==> src/rtl/axi32_pkg.sv <==
// ---------------------------------------------------------------------------
// axi32_pkg
// Shared definitions for the AXI4-Lite master:
//   state_t      - master FSM state encoding
//   RESP_*       - AXI response codes (DECERR doubles as the timeout code)
//   DATAWIDTH    - the only supported AXI data width
//   sat_inc8     - 8-bit saturating increment
// ---------------------------------------------------------------------------
package axi32_pkg;

  typedef enum logic [2:0] {
    ST_IDLE    = 3'd0,
    ST_WR_REQ  = 3'd1,
    ST_WR_RESP = 3'd2,
    ST_RD_REQ  = 3'd3,
    ST_RD_DATA = 3'd4,
    ST_DONE    = 3'd5
  } state_t;

  localparam logic [1:0] RESP_OKAY   = 2'b00;
  localparam logic [1:0] RESP_SLVERR = 2'b10;
  localparam logic [1:0] RESP_DECERR = 2'b11;

  localparam int DATAWIDTH = 32;

  function automatic logic [7:0] sat_inc8(input logic [7:0] v);
    return (v == 8'hFF) ? v : v + 8'd1;
  endfunction

endpackage

==> src/rtl/axi32_lite_master_if.sv <==
// ---------------------------------------------------------------------------
// axi32_lite_master_if
// AXI4-Lite bus bundle (AW, W, B, AR, R channels) without clock/reset.
//   master modport : drives addr/data/strb/valid on AW/W/AR, ready on B/R
//   slave  modport : mirror image
// ---------------------------------------------------------------------------
interface axi32_lite_master_if
  import axi32_pkg::*;
#(
  parameter int addrwidth = 8,
  parameter int datawidth = DATAWIDTH
);
  logic [addrwidth-1:0]   awaddr;
  logic                   awvalid;
  logic                   awready;
  logic [datawidth-1:0]   wdata;
  logic [datawidth/8-1:0] wstrb;
  logic                   wvalid;
  logic                   wready;
  logic [1:0]             bresp;
  logic                   bvalid;
  logic                   bready;
  logic [addrwidth-1:0]   araddr;
  logic                   arvalid;
  logic                   arready;
  logic [datawidth-1:0]   rdata;
  logic [1:0]             rresp;
  logic                   rvalid;
  logic                   rready;

  modport master (
    output awaddr, awvalid, wdata, wstrb, wvalid, bready, araddr, arvalid, rready,
    input  awready, wready, bresp, bvalid, arready, rdata, rresp, rvalid
  );

  modport slave (
    input  awaddr, awvalid, wdata, wstrb, wvalid, bready, araddr, arvalid, rready,
    output awready, wready, bresp, bvalid, arready, rdata, rresp, rvalid
  );
endinterface

==> src/rtl/axi32_lite_master.sv <==
// ---------------------------------------------------------------------------
// axi32_lite_master
// Single-outstanding AXI4-Lite master. A command (read or write) is accepted
// in IDLE, run on the AXI bus, and answered with one response beat.
// A per-transaction wait counter aborts a stalled transaction after
// timeout_cycles cycles: all AXI valid/ready drop and the response carries
// DECERR plus the timeout flag. That abort is a debug recovery and is NOT
// AXI compliant (a slave may be left mid-handshake).
// Ports:
//   m_axi_clk_in, m_axi_reset_n_in  clock, async active-low reset
//   cmd_*                           command handshake + payload
//   rsp_*                           response handshake, rdata, resp, timeout
//   timeout_cnt_out                 saturating count of timed-out commands
//   m_axi                           AXI4-Lite master modport
// Only datawidth = 32 is supported.
// ---------------------------------------------------------------------------
module axi32_lite_master
  import axi32_pkg::*;
#(
  parameter int datawidth      = DATAWIDTH,
  parameter int addrwidth      = 8,
  parameter int timeout_cycles = 255
) (
  input  logic                   m_axi_clk_in,
  input  logic                   m_axi_reset_n_in,
  input  logic                   cmd_valid_in,
  output logic                   cmd_ready_out,
  input  logic                   cmd_write_in,
  input  logic [addrwidth-1:0]   cmd_addr_in,
  input  logic [datawidth-1:0]   cmd_wdata_in,
  input  logic [datawidth/8-1:0] cmd_wstrb_in,
  output logic                   rsp_valid_out,
  input  logic                   rsp_ready_in,
  output logic [datawidth-1:0]   rsp_rdata_out,
  output logic [1:0]             rsp_resp_out,
  output logic                   rsp_timeout_out,
  output logic [7:0]             timeout_cnt_out,
  axi32_lite_master_if.master    m_axi
);

  localparam logic [8:0] TMO_LIM = 9'(timeout_cycles);

  state_t                 state;
  logic [addrwidth-1:0]   addr_q;
  logic [datawidth-1:0]   wdata_q;
  logic [datawidth/8-1:0] wstrb_q;
  logic                   awvalid_q, wvalid_q, bready_q, arvalid_q, rready_q;
  logic                   aw_done, w_done;
  logic [7:0]             wait_cnt;

  logic aw_hs, w_hs, expired, tmo;

  // Held low during reset so no command is offered until reset is released.
  assign cmd_ready_out = (state == ST_IDLE) & m_axi_reset_n_in;

  assign m_axi.awaddr  = addr_q;
  assign m_axi.araddr  = addr_q;
  assign m_axi.wdata   = wdata_q;
  assign m_axi.wstrb   = wstrb_q;
  assign m_axi.awvalid = awvalid_q;
  assign m_axi.wvalid  = wvalid_q;
  assign m_axi.bready  = bready_q;
  assign m_axi.arvalid = arvalid_q;
  assign m_axi.rready  = rready_q;

  assign aw_hs   = awvalid_q & m_axi.awready;
  assign w_hs    = wvalid_q & m_axi.wready;
  // Fires in the cycle that would make the wait count reach the limit.
  assign expired = ({1'b0, wait_cnt} + 9'd1) >= TMO_LIM;

  // A handshake in the expiring cycle always takes precedence over the abort.
  always_comb begin
    tmo = 1'b0;
    case (state)
      ST_WR_REQ:  tmo = expired & ~aw_hs & ~w_hs;
      ST_WR_RESP: tmo = expired & ~m_axi.bvalid;
      ST_RD_REQ:  tmo = expired & ~m_axi.arready;
      ST_RD_DATA: tmo = expired & ~m_axi.rvalid;
      default:    tmo = 1'b0;
    endcase
  end

  always_ff @(posedge m_axi_clk_in or negedge m_axi_reset_n_in) begin
    if (!m_axi_reset_n_in) begin
      state           <= ST_IDLE;
      addr_q          <= '0;
      wdata_q         <= '0;
      wstrb_q         <= '0;
      awvalid_q       <= 1'b0;
      wvalid_q        <= 1'b0;
      bready_q        <= 1'b0;
      arvalid_q       <= 1'b0;
      rready_q        <= 1'b0;
      aw_done         <= 1'b0;
      w_done          <= 1'b0;
      wait_cnt        <= '0;
      rsp_valid_out   <= 1'b0;
      rsp_rdata_out   <= '0;
      rsp_resp_out    <= RESP_OKAY;
      rsp_timeout_out <= 1'b0;
      timeout_cnt_out <= '0;
    end else begin
      case (state)
        ST_IDLE: begin
          if (cmd_valid_in) begin
            addr_q          <= cmd_addr_in;
            wdata_q         <= cmd_wdata_in;
            wstrb_q         <= cmd_wstrb_in;
            aw_done         <= 1'b0;
            w_done          <= 1'b0;
            wait_cnt        <= '0;
            rsp_timeout_out <= 1'b0;
            if (cmd_write_in) begin
              awvalid_q <= 1'b1;
              wvalid_q  <= 1'b1;
              state     <= ST_WR_REQ;
            end else begin
              arvalid_q <= 1'b1;
              state     <= ST_RD_REQ;
            end
          end
        end
        ST_WR_REQ: begin
          wait_cnt <= sat_inc8(wait_cnt);
          // AW and W retire independently; leave once both are done.
          if (aw_hs) begin
            awvalid_q <= 1'b0;
            aw_done   <= 1'b1;
          end
          if (w_hs) begin
            wvalid_q <= 1'b0;
            w_done   <= 1'b1;
          end
          if ((aw_done | aw_hs) & (w_done | w_hs)) begin
            bready_q <= 1'b1;
            state    <= ST_WR_RESP;
          end
        end
        ST_WR_RESP: begin
          wait_cnt <= sat_inc8(wait_cnt);
          if (m_axi.bvalid) begin
            bready_q      <= 1'b0;
            rsp_resp_out  <= m_axi.bresp;
            rsp_rdata_out <= '0;
            rsp_valid_out <= 1'b1;
            state         <= ST_DONE;
          end
        end
        ST_RD_REQ: begin
          wait_cnt <= sat_inc8(wait_cnt);
          if (m_axi.arready) begin
            arvalid_q <= 1'b0;
            rready_q  <= 1'b1;
            state     <= ST_RD_DATA;
          end
        end
        ST_RD_DATA: begin
          wait_cnt <= sat_inc8(wait_cnt);
          if (m_axi.rvalid) begin
            rready_q      <= 1'b0;
            rsp_rdata_out <= m_axi.rdata;
            rsp_resp_out  <= m_axi.rresp;
            rsp_valid_out <= 1'b1;
            state         <= ST_DONE;
          end
        end
        ST_DONE: begin
          if (rsp_ready_in) begin
            rsp_valid_out <= 1'b0;
            state         <= ST_IDLE;
          end
        end
        default: state <= ST_IDLE;
      endcase

      // Timeout abort overrides whatever the state branch scheduled.
      if (tmo) begin
        awvalid_q       <= 1'b0;
        wvalid_q        <= 1'b0;
        bready_q        <= 1'b0;
        arvalid_q       <= 1'b0;
        rready_q        <= 1'b0;
        rsp_resp_out    <= RESP_DECERR;
        rsp_timeout_out <= 1'b1;
        rsp_rdata_out   <= '0;
        rsp_valid_out   <= 1'b1;
        timeout_cnt_out <= sat_inc8(timeout_cnt_out);
        state           <= ST_DONE;
      end
    end
  end

endmodule

==> src/flat_wrapper.sv <==
// flat-port wrapper written by rule: the top's interface ports become plain ports
module axi32_lite_master_flat import axi32_pkg::*;
#(
  parameter int datawidth      = DATAWIDTH,
  parameter int addrwidth      = 8,
  parameter int timeout_cycles = 255
)
  (m_axi_clk_in, m_axi_reset_n_in, cmd_valid_in, cmd_ready_out, cmd_write_in, cmd_addr_in, cmd_wdata_in, cmd_wstrb_in, rsp_valid_out, rsp_ready_in, rsp_rdata_out, rsp_resp_out, rsp_timeout_out, timeout_cnt_out, m_axi_awaddr, m_axi_awvalid, m_axi_wdata, m_axi_wstrb, m_axi_wvalid, m_axi_bready, m_axi_araddr, m_axi_arvalid, m_axi_rready, m_axi_awready, m_axi_wready, m_axi_bresp, m_axi_bvalid, m_axi_arready, m_axi_rdata, m_axi_rresp, m_axi_rvalid);
  axi32_lite_master_if #(.addrwidth(addrwidth), .datawidth(datawidth)) m_axi_i ();
  input  logic m_axi_clk_in;
  input  logic m_axi_reset_n_in;
  input  logic cmd_valid_in;
  output logic cmd_ready_out;
  input  logic cmd_write_in;
  input  logic [addrwidth-1:0] cmd_addr_in;
  input  logic [datawidth-1:0] cmd_wdata_in;
  input  logic [datawidth/8-1:0] cmd_wstrb_in;
  output logic rsp_valid_out;
  input  logic rsp_ready_in;
  output logic [datawidth-1:0] rsp_rdata_out;
  output logic [1:0] rsp_resp_out;
  output logic rsp_timeout_out;
  output logic [7:0] timeout_cnt_out;
  output wire logic [$bits(m_axi_i.awaddr)-1:0] m_axi_awaddr;
  output wire logic [$bits(m_axi_i.awvalid)-1:0] m_axi_awvalid;
  output wire logic [$bits(m_axi_i.wdata)-1:0] m_axi_wdata;
  output wire logic [$bits(m_axi_i.wstrb)-1:0] m_axi_wstrb;
  output wire logic [$bits(m_axi_i.wvalid)-1:0] m_axi_wvalid;
  output wire logic [$bits(m_axi_i.bready)-1:0] m_axi_bready;
  output wire logic [$bits(m_axi_i.araddr)-1:0] m_axi_araddr;
  output wire logic [$bits(m_axi_i.arvalid)-1:0] m_axi_arvalid;
  output wire logic [$bits(m_axi_i.rready)-1:0] m_axi_rready;
  input wire logic [$bits(m_axi_i.awready)-1:0] m_axi_awready;
  input wire logic [$bits(m_axi_i.wready)-1:0] m_axi_wready;
  input wire logic [$bits(m_axi_i.bresp)-1:0] m_axi_bresp;
  input wire logic [$bits(m_axi_i.bvalid)-1:0] m_axi_bvalid;
  input wire logic [$bits(m_axi_i.arready)-1:0] m_axi_arready;
  input wire logic [$bits(m_axi_i.rdata)-1:0] m_axi_rdata;
  input wire logic [$bits(m_axi_i.rresp)-1:0] m_axi_rresp;
  input wire logic [$bits(m_axi_i.rvalid)-1:0] m_axi_rvalid;
  assign m_axi_awaddr = m_axi_i.awaddr;
  assign m_axi_awvalid = m_axi_i.awvalid;
  assign m_axi_wdata = m_axi_i.wdata;
  assign m_axi_wstrb = m_axi_i.wstrb;
  assign m_axi_wvalid = m_axi_i.wvalid;
  assign m_axi_bready = m_axi_i.bready;
  assign m_axi_araddr = m_axi_i.araddr;
  assign m_axi_arvalid = m_axi_i.arvalid;
  assign m_axi_rready = m_axi_i.rready;
  assign m_axi_i.awready = m_axi_awready;
  assign m_axi_i.wready = m_axi_wready;
  assign m_axi_i.bresp = m_axi_bresp;
  assign m_axi_i.bvalid = m_axi_bvalid;
  assign m_axi_i.arready = m_axi_arready;
  assign m_axi_i.rdata = m_axi_rdata;
  assign m_axi_i.rresp = m_axi_rresp;
  assign m_axi_i.rvalid = m_axi_rvalid;
  axi32_lite_master #(.datawidth(datawidth), .addrwidth(addrwidth), .timeout_cycles(timeout_cycles)) u_core (.m_axi_clk_in(m_axi_clk_in), .m_axi_reset_n_in(m_axi_reset_n_in), .cmd_valid_in(cmd_valid_in), .cmd_ready_out(cmd_ready_out), .cmd_write_in(cmd_write_in), .cmd_addr_in(cmd_addr_in), .cmd_wdata_in(cmd_wdata_in), .cmd_wstrb_in(cmd_wstrb_in), .rsp_valid_out(rsp_valid_out), .rsp_ready_in(rsp_ready_in), .rsp_rdata_out(rsp_rdata_out), .rsp_resp_out(rsp_resp_out), .rsp_timeout_out(rsp_timeout_out), .timeout_cnt_out(timeout_cnt_out), .m_axi(m_axi_i));
endmodule
==> config.mk <==
export PLATFORM = asap7
export DESIGN_NAME = axi32_lite_master_flat
export DESIGN_NICKNAME = d
export VERILOG_FILES = /design/src/rtl/axi32_pkg.sv /design/src/rtl/axi32_lite_master_if.sv /design/src/rtl/axi32_lite_master.sv /design/src/flat_wrapper.sv
export SDC_FILE = /design/constraint.sdc
export NUM_CORES = 1
export LEC_CHECK = 0
export CORE_UTILIZATION = 35
export CORNER = BC
export DETAILED_ROUTE_END_ITERATION = 7
export DONT_BUFFER_PORTS = 1
export GPL_TIMING_DRIVEN = 0
export PLACE_DENSITY = 0.51
export SKIP_CTS_REPAIR_TIMING = 1
export SYNTH_ARGS = -nofsm -noshare
export SYNTH_HDL_FRONTEND = slang
export SYNTH_SLANG_ARGS = --single-unit
==> constraint.sdc <==
# times in ps, capacitances in fF
create_clock -name m_axi_clk_in -period 205 [get_ports m_axi_clk_in]
set_input_delay 30.75 -clock m_axi_clk_in [delete_from_list [all_inputs] [get_ports m_axi_clk_in]]
set_output_delay 30.75 -clock m_axi_clk_in [all_outputs]
set_load 5 [all_outputs]
==> asap7_excerpts/config.mk <==
# Excerpt of asap7/config.mk
# The design's config.mk overrides what is set with ?=.
export DONT_USE_CELLS          = *x1p*_ASAP7* *xp*_ASAP7*
export DONT_USE_CELLS          += SDF* ICG*
export MIN_ROUTING_LAYER       ?= M2
export MIN_CLK_ROUTING_LAYER   ?= M4
export MAX_ROUTING_LAYER       ?= M7
==> asap7_excerpts/tech.lef <==
# Excerpt of asap7/lef/asap7_tech_1x_201209.lef
LAYER M1
  TYPE ROUTING ;
  DIRECTION VERTICAL ;
  PITCH 0.036 ;
  WIDTH 0.018 ;
END M1
LAYER M2
  TYPE ROUTING ;
  DIRECTION HORIZONTAL ;
  WIDTH 0.018 ;
  PITCH 0.045 0.036 ;
END M2
LAYER M3
  TYPE ROUTING ;
  DIRECTION VERTICAL ;
  PITCH 0.036 ;
  WIDTH 0.018 ;
END M3
LAYER M4
  TYPE ROUTING ;
  DIRECTION HORIZONTAL ;
  PITCH 0.048 ;
  WIDTH 0.024 ;
END M4
LAYER M5
  TYPE ROUTING ;
  DIRECTION VERTICAL ;
  PITCH 0.048 ;
  WIDTH 0.024 ;
END M5
LAYER M6
  TYPE ROUTING ;
  DIRECTION HORIZONTAL ;
  PITCH 0.064 ;
  WIDTH 0.032 ;
END M6
LAYER M7
  TYPE ROUTING ;
  DIRECTION VERTICAL ;
  PITCH 0.064 ;
  WIDTH 0.032 ;
  TYPE ROUTING ;
  DIRECTION VERTICAL ;
END M7
# Excerpt of asap7/lef/asap7sc7p5t_28_R_1x_220121a.lef
SITE asap7sc7p5t
  CLASS CORE ;
  SIZE 0.054 BY 0.270 ;
END asap7sc7p5t
==> asap7_excerpts/setRC.tcl <==
# Excerpt of asap7/setRC.tcl
# kohm/um and fF/um, for estimates until the routed wires are extracted.
set_layer_rc -layer M2 -resistance 4.62311E-02 -capacitance 1.84542E-01
set_layer_rc -layer M3 -resistance 3.63251E-02 -capacitance 1.53955E-01
set_layer_rc -layer M4 -resistance 2.03083E-02 -capacitance 1.89434E-01
set_layer_rc -layer M5 -resistance 1.93005E-02 -capacitance 1.71593E-01
set_layer_rc -layer M6 -resistance 1.18619E-02 -capacitance 1.76146E-01
set_layer_rc -layer M7 -resistance 1.25311E-02 -capacitance 1.47030E-01
set_wire_rc -signal -resistance 3.23151E-02 -capacitance 1.73323E-01
set_wire_rc -clock -resistance 5.13971E-02 -capacitance 1.44549E-01
==> asap7_excerpts/cells.lib <==
/* Excerpt of the cell library that the flow read, with its values unchanged. Cells: for some kinds
   of gate, the type with the most instances after synthesis of the first run. Some cells of the
   worst setup path after layout of the first run are included. Delay tables are given for some arcs
   of that path. Where several tables fit an arc's edges, the slowest sets its delay; tables that
   set no delay on this path are left out. Units and nominal conditions, the same in each file, are
   given once. Everything else is left out. */
/* asap7/lib/NLDM/asap7sc7p5t_AO_RVT_FF_nldm_211120.lib.gz */
library (asap7sc7p5t_AO_RVT_FF_nldm_211120) {
  delay_model : table_lookup;
  capacitive_load_unit (1,ff);
  leakage_power_unit : "1pW";
  time_unit : "1ps";
  voltage_unit : "1V";
  nom_temperature : 0;
  nom_voltage : 0.77;
  operating_conditions (PVT_0P77V_0C) {
    process : 1;
    temperature : 0;
    voltage : 0.77;
  }
  lu_table_template (delay_template_7x7_x1) {
    variable_1 : input_net_transition;
    variable_2 : total_output_net_capacitance;
  }
  cell (AO21x1_ASAP7_75t_R) {
    area : 0.08748;
    leakage_power () {
      value : 82.0151;
    }
    pin (Y) {
      direction : output;
      function : "(A1 * A2) + (B)";
    }
    pin (A1) {
      direction : input;
      capacitance : 0.620008;
    }
    pin (A2) {
      direction : input;
      capacitance : 0.634173;
    }
    pin (B) {
      direction : input;
      capacitance : 0.634463;
    }
  }
  cell (AO32x1_ASAP7_75t_R) {
    area : 0.11664;
    pin (Y) {
      direction : output;
      function : "(A1 * A2 * A3) + (B1 * B2)";
      timing () {
        related_pin : "B1";
        timing_sense : positive_unate;
        timing_type : combinational;
        when : "(A1 * A2 * !A3 * B2)";
        cell_fall (delay_template_7x7_x1) {
          index_1 ("5, 10, 20, 40, 80, 160, 320");
          index_2 ("0.72, 1.44, 2.88, 5.76, 11.52, 23.04, 46.08");
          values ( \
            "20.4311, 22.8672, 26.9813, 34.2047, 47.7823, 74.5091, 127.778", \
            "21.7358, 24.1981, 28.2935, 35.5309, 49.246, 76.0279, 129.189", \
            "24.8288, 27.2882, 31.3918, 38.6224, 52.2171, 78.9427, 132.216", \
            "30.4874, 32.9445, 36.994, 44.3208, 57.8847, 84.6183, 137.905", \
            "38.0881, 40.7153, 44.9791, 52.3462, 66.1005, 92.9398, 146.157", \
            "49.0843, 51.9685, 56.4631, 63.9756, 77.723, 104.491, 158.068", \
            "64.5204, 67.8413, 72.8193, 80.6986, 94.5604, 121.354, 174.719" \
          );
        }
      }
    }
    pin (A1) {
      direction : input;
      capacitance : 0.555933;
    }
    pin (A2) {
      direction : input;
      capacitance : 0.469737;
    }
    pin (A3) {
      direction : input;
      capacitance : 0.517448;
    }
    pin (B1) {
      direction : input;
      capacitance : 0.485909;
    }
    pin (B2) {
      direction : input;
      capacitance : 0.443089;
    }
  }
}
/* asap7/lib/NLDM/asap7sc7p5t_INVBUF_RVT_FF_nldm_220122.lib.gz */
library (asap7sc7p5t_INVBUF_RVT_FF_nldm_211120) {
  lu_table_template (delay_template_7x7_x1) {
    variable_1 : input_net_transition;
    variable_2 : total_output_net_capacitance;
  }
  cell (BUFx6f_ASAP7_75t_R) {
    area : 0.1458;
    pin (Y) {
      direction : output;
      function : "A";
      timing () {
        related_pin : "A";
        timing_sense : positive_unate;
        timing_type : combinational;
        cell_fall (delay_template_7x7_x1) {
          index_1 ("5, 10, 20, 40, 80, 160, 320");
          index_2 ("2.88, 5.76, 11.52, 23.04, 46.08, 92.16, 184.32");
          values ( \
            "11.6621, 13.293, 16.0337, 20.8956, 30.1405, 48.369, 84.7359", \
            "13.3651, 14.9841, 17.745, 22.5971, 31.841, 50.0699, 86.4332", \
            "16.4406, 18.0847, 20.795, 25.6444, 34.9128, 53.1437, 89.5148", \
            "20.8547, 22.59, 25.426, 30.38, 39.6808, 57.9089, 94.2168", \
            "27.0463, 28.9333, 31.9833, 37.1106, 46.4456, 64.7215, 101.006", \
            "35.7222, 37.8226, 41.1084, 46.4533, 55.8543, 74.0139, 110.301", \
            "48.2373, 50.5824, 54.2681, 60.1279, 69.7688, 87.9994, 124.265" \
          );
        }
      }
    }
    pin (A) {
      direction : input;
      capacitance : 1.33316;
    }
  }
  cell (INVx1_ASAP7_75t_R) {
    area : 0.04374;
    leakage_power () {
      value : 32.6162;
    }
    pin (Y) {
      direction : output;
      function : "!A";
    }
    pin (A) {
      direction : input;
      capacitance : 0.683716;
    }
  }
}
/* asap7/lib/NLDM/asap7sc7p5t_SIMPLE_RVT_FF_nldm_211120.lib.gz */
library (asap7sc7p5t_SIMPLE_RVT_FF_nldm_250407) {
  lu_table_template (delay_template_7x7) {
    variable_1 : input_net_transition;
    variable_2 : total_output_net_capacitance;
  }
  cell (AND3x2_ASAP7_75t_R) {
    area : 0.10206;
    pin (Y) {
      direction : output;
      function : "(A * B * C)";
      timing () {
        related_pin : "B";
        timing_sense : positive_unate;
        timing_type : combinational;
        cell_fall (delay_template_7x7) {
          index_1 ("5, 10, 20, 40, 80, 160, 320");
          index_2 ("1.44, 2.88, 5.76, 11.52, 23.04, 46.08, 92.16");
          values ( \
            "12.5425, 14.6587, 18.342, 25.2005, 38.6656, 65.4537, 118.988", \
            "14.2477, 16.3653, 20.0577, 26.9254, 40.396, 67.1874, 120.704", \
            "17.3403, 19.4744, 23.1829, 30.0643, 43.5342, 70.3312, 123.862", \
            "21.7552, 23.9988, 27.795, 34.7546, 48.2212, 75.0309, 128.579", \
            "27.762, 30.1917, 34.1374, 41.1527, 54.6565, 81.4606, 134.989", \
            "35.7951, 38.5148, 42.7565, 49.9432, 63.3999, 90.2077, 143.753", \
            "46.7191, 49.8669, 54.6076, 62.132, 75.7168, 102.492, 156.002" \
          );
        }
      }
    }
    pin (A) {
      direction : input;
      capacitance : 0.654126;
    }
    pin (B) {
      direction : input;
      capacitance : 0.612335;
    }
    pin (C) {
      direction : input;
      capacitance : 0.645518;
    }
  }
}
/* asap7/lib/NLDM/asap7sc7p5t_SEQ_RVT_FF_nldm_220123.lib */
library (asap7sc7p5t_SEQ_RVT_FF_nldm_220123) {
  cell (DFFASRHQNx1_ASAP7_75t_R) {
    area : 0.37908;
    leakage_power () {
      value : 190.671;
    }
    pin (QN) {
      direction : output;
      function : "IQN";
    }
    pin (CLK) {
      direction : input;
      capacitance : 0.503152;
    }
    pin (D) {
      direction : input;
      capacitance : 0.623429;
    }
    pin (RESETN) {
      direction : input;
      capacitance : 0.802909;
    }
    pin (SETN) {
      direction : input;
      capacitance : 1.16446;
    }
    ff (IQN,IQNN) {
      clear : "!SETN";
      clocked_on : "CLK";
      next_state : "!D";
      preset : "!RESETN";
    }
  }
}
# [The excerpt's cells in the synthesized netlist of the first run]
[synth_cells_by_type] cell="DFFASRHQNx1" count=106 area_um2=40.182
[synth_cells_by_type] cell="INVx1" count=103 area_um2=4.505
[synth_cells_by_type] cell="AO21x1" count=54 area_um2=4.724
[synth_cells_by_type] cell="AO32x1" count=32 area_um2=3.732
[synth_cells_by_type] cell="BUFx6f" count=5 area_um2=0.729
[synth_cells_by_type] cell="AND3x2" count=1 area_um2=0.102
[synth_cells_by_type] cell="other types (30)" count=183 area_um2=17.875
[synth_cells_by_type] cell="all cells" count=484 area_um2=71.850

# [Slew, load and delay along the final worst setup path of the first run]
# Loads are pin plus wire capacitance. Wire resistance can move a delay away from a plain table lookup.
[layout_launch] path_type="reg-to-reg" launch_clock_arrival_ps=50.0
[layout_path_arcs] cell="DFFASRHQNx1" arc="CLK to QN" edges="rise to fall" wire_delay_in_ps=0.0 input_slew_ps=23.6 load_cap_fF=5.75 arc_delay_ps=60.9
[layout_path_arcs] cell="BUFx6f" arc="A to Y" edges="fall to fall" wire_delay_in_ps=1.0 input_slew_ps=41.8 load_cap_fF=7.36 arc_delay_ps=23.3
[layout_path_arcs] cell="OR4x1" arc="D to Y" edges="fall to fall" wire_delay_in_ps=0.9 input_slew_ps=11.7 load_cap_fF=1.31 arc_delay_ps=28.8
[layout_path_arcs] cell="AND3x2" arc="B to Y" edges="fall to fall" wire_delay_in_ps=0.1 input_slew_ps=13.0 load_cap_fF=1.95 arc_delay_ps=15.9
[layout_path_arcs] cell="AOI21x1" arc="A2 to Y" edges="fall to rise" wire_delay_in_ps=0.2 input_slew_ps=8.1 load_cap_fF=4.76 arc_delay_ps=18.4
[layout_path_arcs] cell="NOR2x2" arc="A to Y" edges="rise to fall" wire_delay_in_ps=0.7 input_slew_ps=34.1 load_cap_fF=9.72 arc_delay_ps=24.3
[layout_path_arcs] cell="BUFx6f" arc="A to Y" edges="fall to fall" wire_delay_in_ps=3.3 input_slew_ps=37.1 load_cap_fF=6.36 arc_delay_ps=21.8
[layout_path_arcs] cell="AO32x1" arc="B1 to Y" edges="fall to fall" wire_delay_in_ps=0.5 input_slew_ps=10.6 load_cap_fF=0.76 arc_delay_ps=22.0
[layout_capture] arrival_time_ps=272.1 required_time_ps=250.4 setup_slack_ps=-21.7

==> results of run 1 <==
## state kept, by name, summed over array words and instances (netlist names), 2 cells and up
signal,cells
u_core.wait_cnt,8
u_core.rsp_rdata_out,32
u_core.m_axi.wdata,32
u_core.rsp_resp_out,2
u_core.timeout_cnt_out,8
u_core.m_axi.wstrb,4
u_core.state,3
u_core.m_axi.araddr,8
## power groups by stage
stage / registers [mW] / clock network, mW / logic (mW)
floorplan: 1.29 / 0 / 1.75
global route: 1.29 / 0.447 / 2.44
global placement: 1.30 / 0 / 1.90
detailed placement: 1.30 / 0 / 1.92
finish: 1.27 / 0.416 / 2.35
CTS: 1.28 / 0.427 / 1.92
## metal layers
metal,global-route usage (%),wire length [um],vias to the layer above
M1,-,-,2103
M2,15.22,617,3113
M3,13.80,884,380
M4,3.038,166,133
M5,4.000,129,0
M6,0,0,0
M7,0,0,-
## logic make-up (layout without fill, tap and decap cells)
| group | after synthesis | in the layout | share of synthesized area [%] |
|---|---|---|---|
| and+or+nand+nor | 103 | 103 | 13.25 |
| buffers and inverters | 142 | 339 | 10.80 |
| DFF | 106 | 106 | 55.93 |
| AOI/OAI and AO/OA | 125 | 125 | 18.41 |
| xor gates and xnor gates | 7 | 7 | 1.563 |
| other | 1 | 106 | 0.06088 |
## worst max-delay path by stage
stage                                     endpoint  slack (ps)
after global placement    u_core.rsp_rdata_out[21]         -41
after CTS                            cmd_ready_out         -73
final                     u_core.rsp_rdata_out[10]         -22
after floorplan                 u_core.wait_cnt[2]         -15
after detailed placement  u_core.rsp_rdata_out[22]         -41
after global routing      u_core.rsp_rdata_out[15]         -26
## cell type report
| cell class | count | area [um^2] |
|---|---|---|
| buffer | 36 | 3.674 |
| clock buffer | 9 | 0.9185 |
| clock inverter | 6 | 1.021 |
| fill | 1030 | 103.0 |
| inverter | 104 | 4.593 |
| multi-input combinational | 235 | 24.33 |
| sequential | 106 | 40.18 |
| tap | 104 | 3.033 |
| tie | 106 | 4.636 |
| timing repair buffer | 184 | 14.76 |
## critical path, stage by stage, from the launching register on
cell and delay [ps]:
DFFASRHQNx1 61, BUFx6f 23, OR4x1 29, AND3x2 16, AOI21x1 18, NOR2x2 24
BUFx6f 22, AO32x1 22
## per-stage QoR
stage,setup WS (ps),cells,hold slack [ps]
6_report,-21.70,890,-9.691
5_1_grt,-26.42,890,-13.29
4_1_cts,-72.91,708,-41.36
3_5_place_dp,-40.90,693,21.70
3_3_place_gp,-40.85,693,21.75
2_1_floorplan,-14.95,589,13.85
## cells in the final DEF, fill, tap and decap left out, types with 4 or more instances in the layout
| cell type | Yosys | layout |
|---|---|---|
| OR4x1 | 10 | 10 |
| BUFx2 | 31 | 172 |
| BUFx6f | 5 | 20 |
| OR3x1 | 10 | 10 |
| BUFx3 | 1 | 22 |
| AO32x1 | 32 | 32 |
| NOR2x1 | 6 | 4 |
| XNOR2x2 | 5 | 5 |
| AND3x1 | 53 | 52 |
| AO21x1 | 54 | 54 |
| AOI21x1 | 9 | 9 |
| BUFx4 | 0 | 9 |
| AOI22x1 | 4 | 4 |
| OA21x2 | 11 | 11 |
| TIEHIx1 | 1 | 106 |
| INVx1 | 103 | 102 |
| DFFASRHQNx1 | 106 | 106 |
| NAND2x1 | 7 | 5 |
| OAI21x1 | 9 | 9 |
==> flow_metrics.tcl, run 1 <==
set metrics [dict create \
    run_status "finished with violations" \
    violations "hold timing, setup timing" \
    min_to "u_core.rsp_rdata_out[12]" \
    startpoint_type "register" \
    die_area_um2 266.6 \
    hold_viol 30 \
    yosysUniqueCellTypes 36 \
    core_area_um2 200.2 \
    grt_max_degree 108 \
    dp_hpwl_um 1213 \
    grt_pass1_vias 4608 \
    fin_area_um2 97.15 \
    cts_tree "built" \
    hold_path.class "primary input to register" \
    die_h_um 16.33 \
    arrival_ps 272 \
    fin_crit_ps 226.7 \
    clock_latency_ps 51 \
    die_w_um 16.33 \
    drive_gt1_share_pct 34.61 \
    fin_tns_setup_ps -813.2 \
    post-route-util_pct 48.54 \
    via_count 5729 \
    yosysMostFrequentCell "DFFASRHQNx1" \
    worst-setup-path-type "register to register" \
    path_clk_slew_ps 26 \
    fin_skew_ps 4.033 \
    p_leak_nw 47.45 \
    whs_path_depth 2 \
    wl_um 1797 \
    comb_power_share_pct 58.1 \
    drt_iter0_drc 80 \
    maxSlewViolCount 0 \
    cap_violations 0 \
    crit_start "u_core.state[0]" \
    grt_use_total_pct 7.286 \
    post-route-period-util_pct 110.6 \
    fin_nets 872 \
    synthTopCellsByArea "DFFASRHQNx1, AO21x1, AND3x1" \
    port_buffers 0 \
    yosysWarningCount 1 \
    cts_root_buf "BUFx4" \
    synth-async-reset-ratio_pct 100.0 \
    r2r-end "u_core.rsp_rdata_out[10]" \
    setup_viol 52 \
    peakVddDrop_v 0.007450 \
    synth-main-ff-cell "DFFASRHQNx1" \
    cts_buffers 9 \
    avgSynthCellArea_um2 0.1485 \
    p_sw_mw 1.825 \
    rows 52 \
    cp_max_fo 10 \
    netlist_area_um2 71.85 \
    pwr-share-seq_pct 31.5 \
    syn_to_final_growth_pct 35.21 \
    max_slew_margin_pct 54.25 \
    power_mw 4.034 \
    crit_required_ps 250 \
    r2r_cells 7 \
    synth-seq-cells 106 \
    gp_congestion 0.5585 \
    timing.rr.start "u_core.state[0]" \
    rsz0062_at_grt "true" \
    worstMarginPinSlew_ps 146.4 \
    wire_per_inst_um 2.019 \
    hold_slack_ps -9.691 \
    cts.sinks 106 \
    grt_overflow_total 0 \
    ant_nets 0 \
    synth.largest_area_cell "DFFASRHQNx1" \
    pin_count 192 \
    start_util_pct 35.90 \
    clkPwrFrac_pct 10.3 \
    cts_buffer_depth 2 \
    grt_pass1_wl_um 2464 \
    setup_slack_ps -21.70 \
    yosysTopAreaCellShare_pct 55.93 \
    internal_power_mw 2.210 \
    drc 0 \
    viasPerCell 6.437 \
    antennaDiodeCount 0 \
    hp-start "m_axi_rdata[12]" \
    synthCells 484 \
    place_area_um2 79.59 \
    max_freq_mhz 4411 \
    netSwitchingFraction_pct 45.23 \
    end_kind "register" \
    cts_htree_levels 3 \
    seq_area_frac_synth_pct 55.93 \
    p_per_area_mw_per_mm2 41530 \
    regToRegSetupSlack_ps -22 \
    dr.pass1.iters 4 \
    synth_commonest_cells "DFFASRHQNx1, INVx1, AO21x1" \
]
(Power assumes the default switching activity.)
==> inputs of run 2 (changes only) <==
- ABC_AREA: unset -> 1
==> flow_metrics.tcl, run 2 <==
set metrics [dict create \
    run_status "finished with violations" \
    violations "setup timing" \
    synth_commonest_cells "INVx1, DFFASRHQNx1, NAND2x1" \
    crit_family "buffers and inverters" \
    grt_max_degree 108 \
    dr.pass1.iters 4 \
    fin_area_um2 112.9 \
    setup_slack_ps -54.22 \
    yosys.area_share.simple_pct 22.02 \
    p_leak_nw 60.68 \
    worstMarginPinSlew_ps 147.9 \
    hold_viol 0 \
    pin_count 192 \
    die_h_um 17.42 \
    slowest_stage "DFFASRHQNx1" \
    start_util_pct 35.76 \
    fin_nets 1026 \
    place_area_um2 91.27 \
    cap_violations 0 \
    fin_crit_ps 259.2 \
    crit_required_ps 243 \
    slowest_delay_ps 57 \
    rows 56 \
    maxSlewViolCount 0 \
    cts_buffer_depth 2 \
    p_per_area_mw_per_mm2 41450 \
    worst-path-buf-inv 5 \
    core_area_um2 232.7 \
    yosysWarningCount 1 \
    cts_tree "built" \
    setup_viol 82 \
    synth-main-ff-cell "DFFASRHQNx1" \
    cp_cell_sequence "BUFx6f, INVx5, NAND2x2, NOR3x2, NOR2x2, NAND2x1, AOI21x1, OAI21x1, OAI21x1, BUFx6f, BUFx12f, BUFx12f, OAI21x1" \
    synth_xor_area_share_pct 1.349 \
    gp_congestion 0.5475 \
    max_freq_mhz 3858 \
    cpMostUsedCell "OAI21x1" \
    drive_gt1_share_pct 34.54 \
    netlist_area_um2 83.22 \
    port_buffers 0 \
    drt_iter0_drc 123 \
    dp.cells 819 \
    worst-setup-path-type "register to register" \
    wl_um 2022 \
    synth-seq-cells 106 \
    fin_skew_ps 5.160 \
    max_slew_margin_pct 53.78 \
    final_common_cell "BUFx2" \
    hold_path.class "primary input to register" \
    synth_compound_area_share_pct 17.24 \
    die_area_um2 303.5 \
    grt_pass1_wl_um 2793 \
    cp_max_fo 7 \
    yosysMostFrequentCell "INVx1" \
    viasPerCell 6.086 \
    synth-async-reset-ratio_pct 100.0 \
    power_mw 4.681 \
    rsz0062_at_grt "true" \
    yosysTopAreaCellShare_pct 48.28 \
    seq_area_frac_synth_pct 48.28 \
    mostFrequentLayoutCells "BUFx2, INVx1, DFFASRHQNx1, TIEHIx1, NAND2x1" \
    peakVddDrop_v 0.01063 \
    hold_slack_ps 2.057 \
    end_kind "register" \
    grt_overflow_total 0 \
    grt_use_total_pct 7.232 \
    die_w_um 17.42 \
    wire_per_inst_um 1.920 \
    antennaDiodeCount 0 \
    ant_nets 0 \
    post-route-util_pct 48.53 \
    yosysUniqueCellTypes 34 \
    synth_fa_ha_area_share_pct 0 \
    fin_tns_setup_ps -2543 \
    post-route-period-util_pct 126.4 \
    clock_latency_ps 53 \
    synth.largest_area_cell "DFFASRHQNx1" \
    drc 0 \
    stdcell_count 1053 \
    pre_cts_slack_ps -69.62 \
    synthTopCellsByArea "DFFASRHQNx1, NAND2x1, OAI21x1" \
    regToRegSetupSlack_ps -54 \
    dp_hpwl_um 1394 \
    cts_buffers 9 \
    via_count 6409 \
    synth_comb_area_leader "simple AND/OR/NAND/NOR gates" \
    cts.sinks 106 \
    avgSynthCellArea_um2 0.1382 \
    syn_to_final_growth_pct 35.69 \
    path_clk_slew_ps 27 \
    synthCells 602 \
    grt_pass1_vias 5139 \
    arrival_ps 298 \
    cts_root_buf "BUFx4" \
    cts_htree_levels 3 \
    startpoint_type "register" \
]
run 2: cell types whose count changed after synthesis, moves of 5 or more:
cell and delta:
NOR2x1 +18, AO32x1 -31, OAI21x1 +45, XNOR2x2 -5
BUFx2 -8, XOR2x2 +5, NAND2x1 +84, OR4x1 -5
INVx1 +16, OR3x1 -10, AND2x2 +7
run 2: final timing paths:
kind                                      startpoint  depth (start not counted)                   endpoint
max                                  u_core.state[1]                         13   u_core.rsp_rdata_out[21]
min                                  m_axi_rdata[19]                          4   u_core.rsp_rdata_out[19]
max reg2reg                          u_core.state[1]                         13   u_core.rsp_rdata_out[21]
min reg2reg                u_core.timeout_cnt_out[5]                          1  u_core.timeout_cnt_out[5]
max in group asynchronous           m_axi_reset_n_in                          3   u_core.rsp_rdata_out[20]
min in group asynchronous           m_axi_reset_n_in                          2   u_core.rsp_rdata_out[12]
run 2: worst min-delay path, delay by kind of cell:
kind / cells / cell delay (ps)
AO/OA/AOI/OAI: 1 / 6
buffers and inverters: 2 / 23
AND/OR/NAND/NOR: 1 / 9
run 2: layout make-up:
| type | count | area, um^2 |
|---|---|---|
| Clock buffer | 10 | 1.152 |
| Buffer | 38 | 4.811 |
| Inverter | 122 | 5.555 |
| Clock inverter | 6 | 1.064 |
| Tie cell | 106 | 4.636 |
| Fill cell | 1182 | 119.8 |
| Tap cell | 112 | 3.266 |
| Multi-Input combinational cell | 335 | 34.58 |
| Sequential cell | 106 | 40.18 |
| Timing Repair Buffer | 218 | 17.67 |
run 2: cell families (layout without fill, tap and decap cells):
group,after synthesis,in the layout
AOI/OAI and AO/OA,134,134
and+or+nand+nor,194,194
buffers and inverters,160,394
DFF,106,106
other,1,106
xor gates and xnor gates,7,7
run 2: power by group:
| part | switching [mW] | internal [mW] |
|---|---|---|
| combinational | 1.84 | 1.07 |
| clock | 0.302 | 0.166 |
| sequential | 0.130 | 1.18 |
| total | 2.27 | 2.41 |
run 2: layer usage:
layer | wire (um) | track usage (%) | part of all wire (%) | vias to the layer above
M3 | 954 | 13.38 | 47 | 397
M4 | 189 | 2.753 | 9.3 | 127
M1 | - | - | - | 2422
M6 | 0 | 0 | 0 | 0
M5 | 126 | 3.343 | 6.2 | 0
M2 | 752 | 16.32 | 37 | 3463
M7 | 0 | 0 | 0 | -
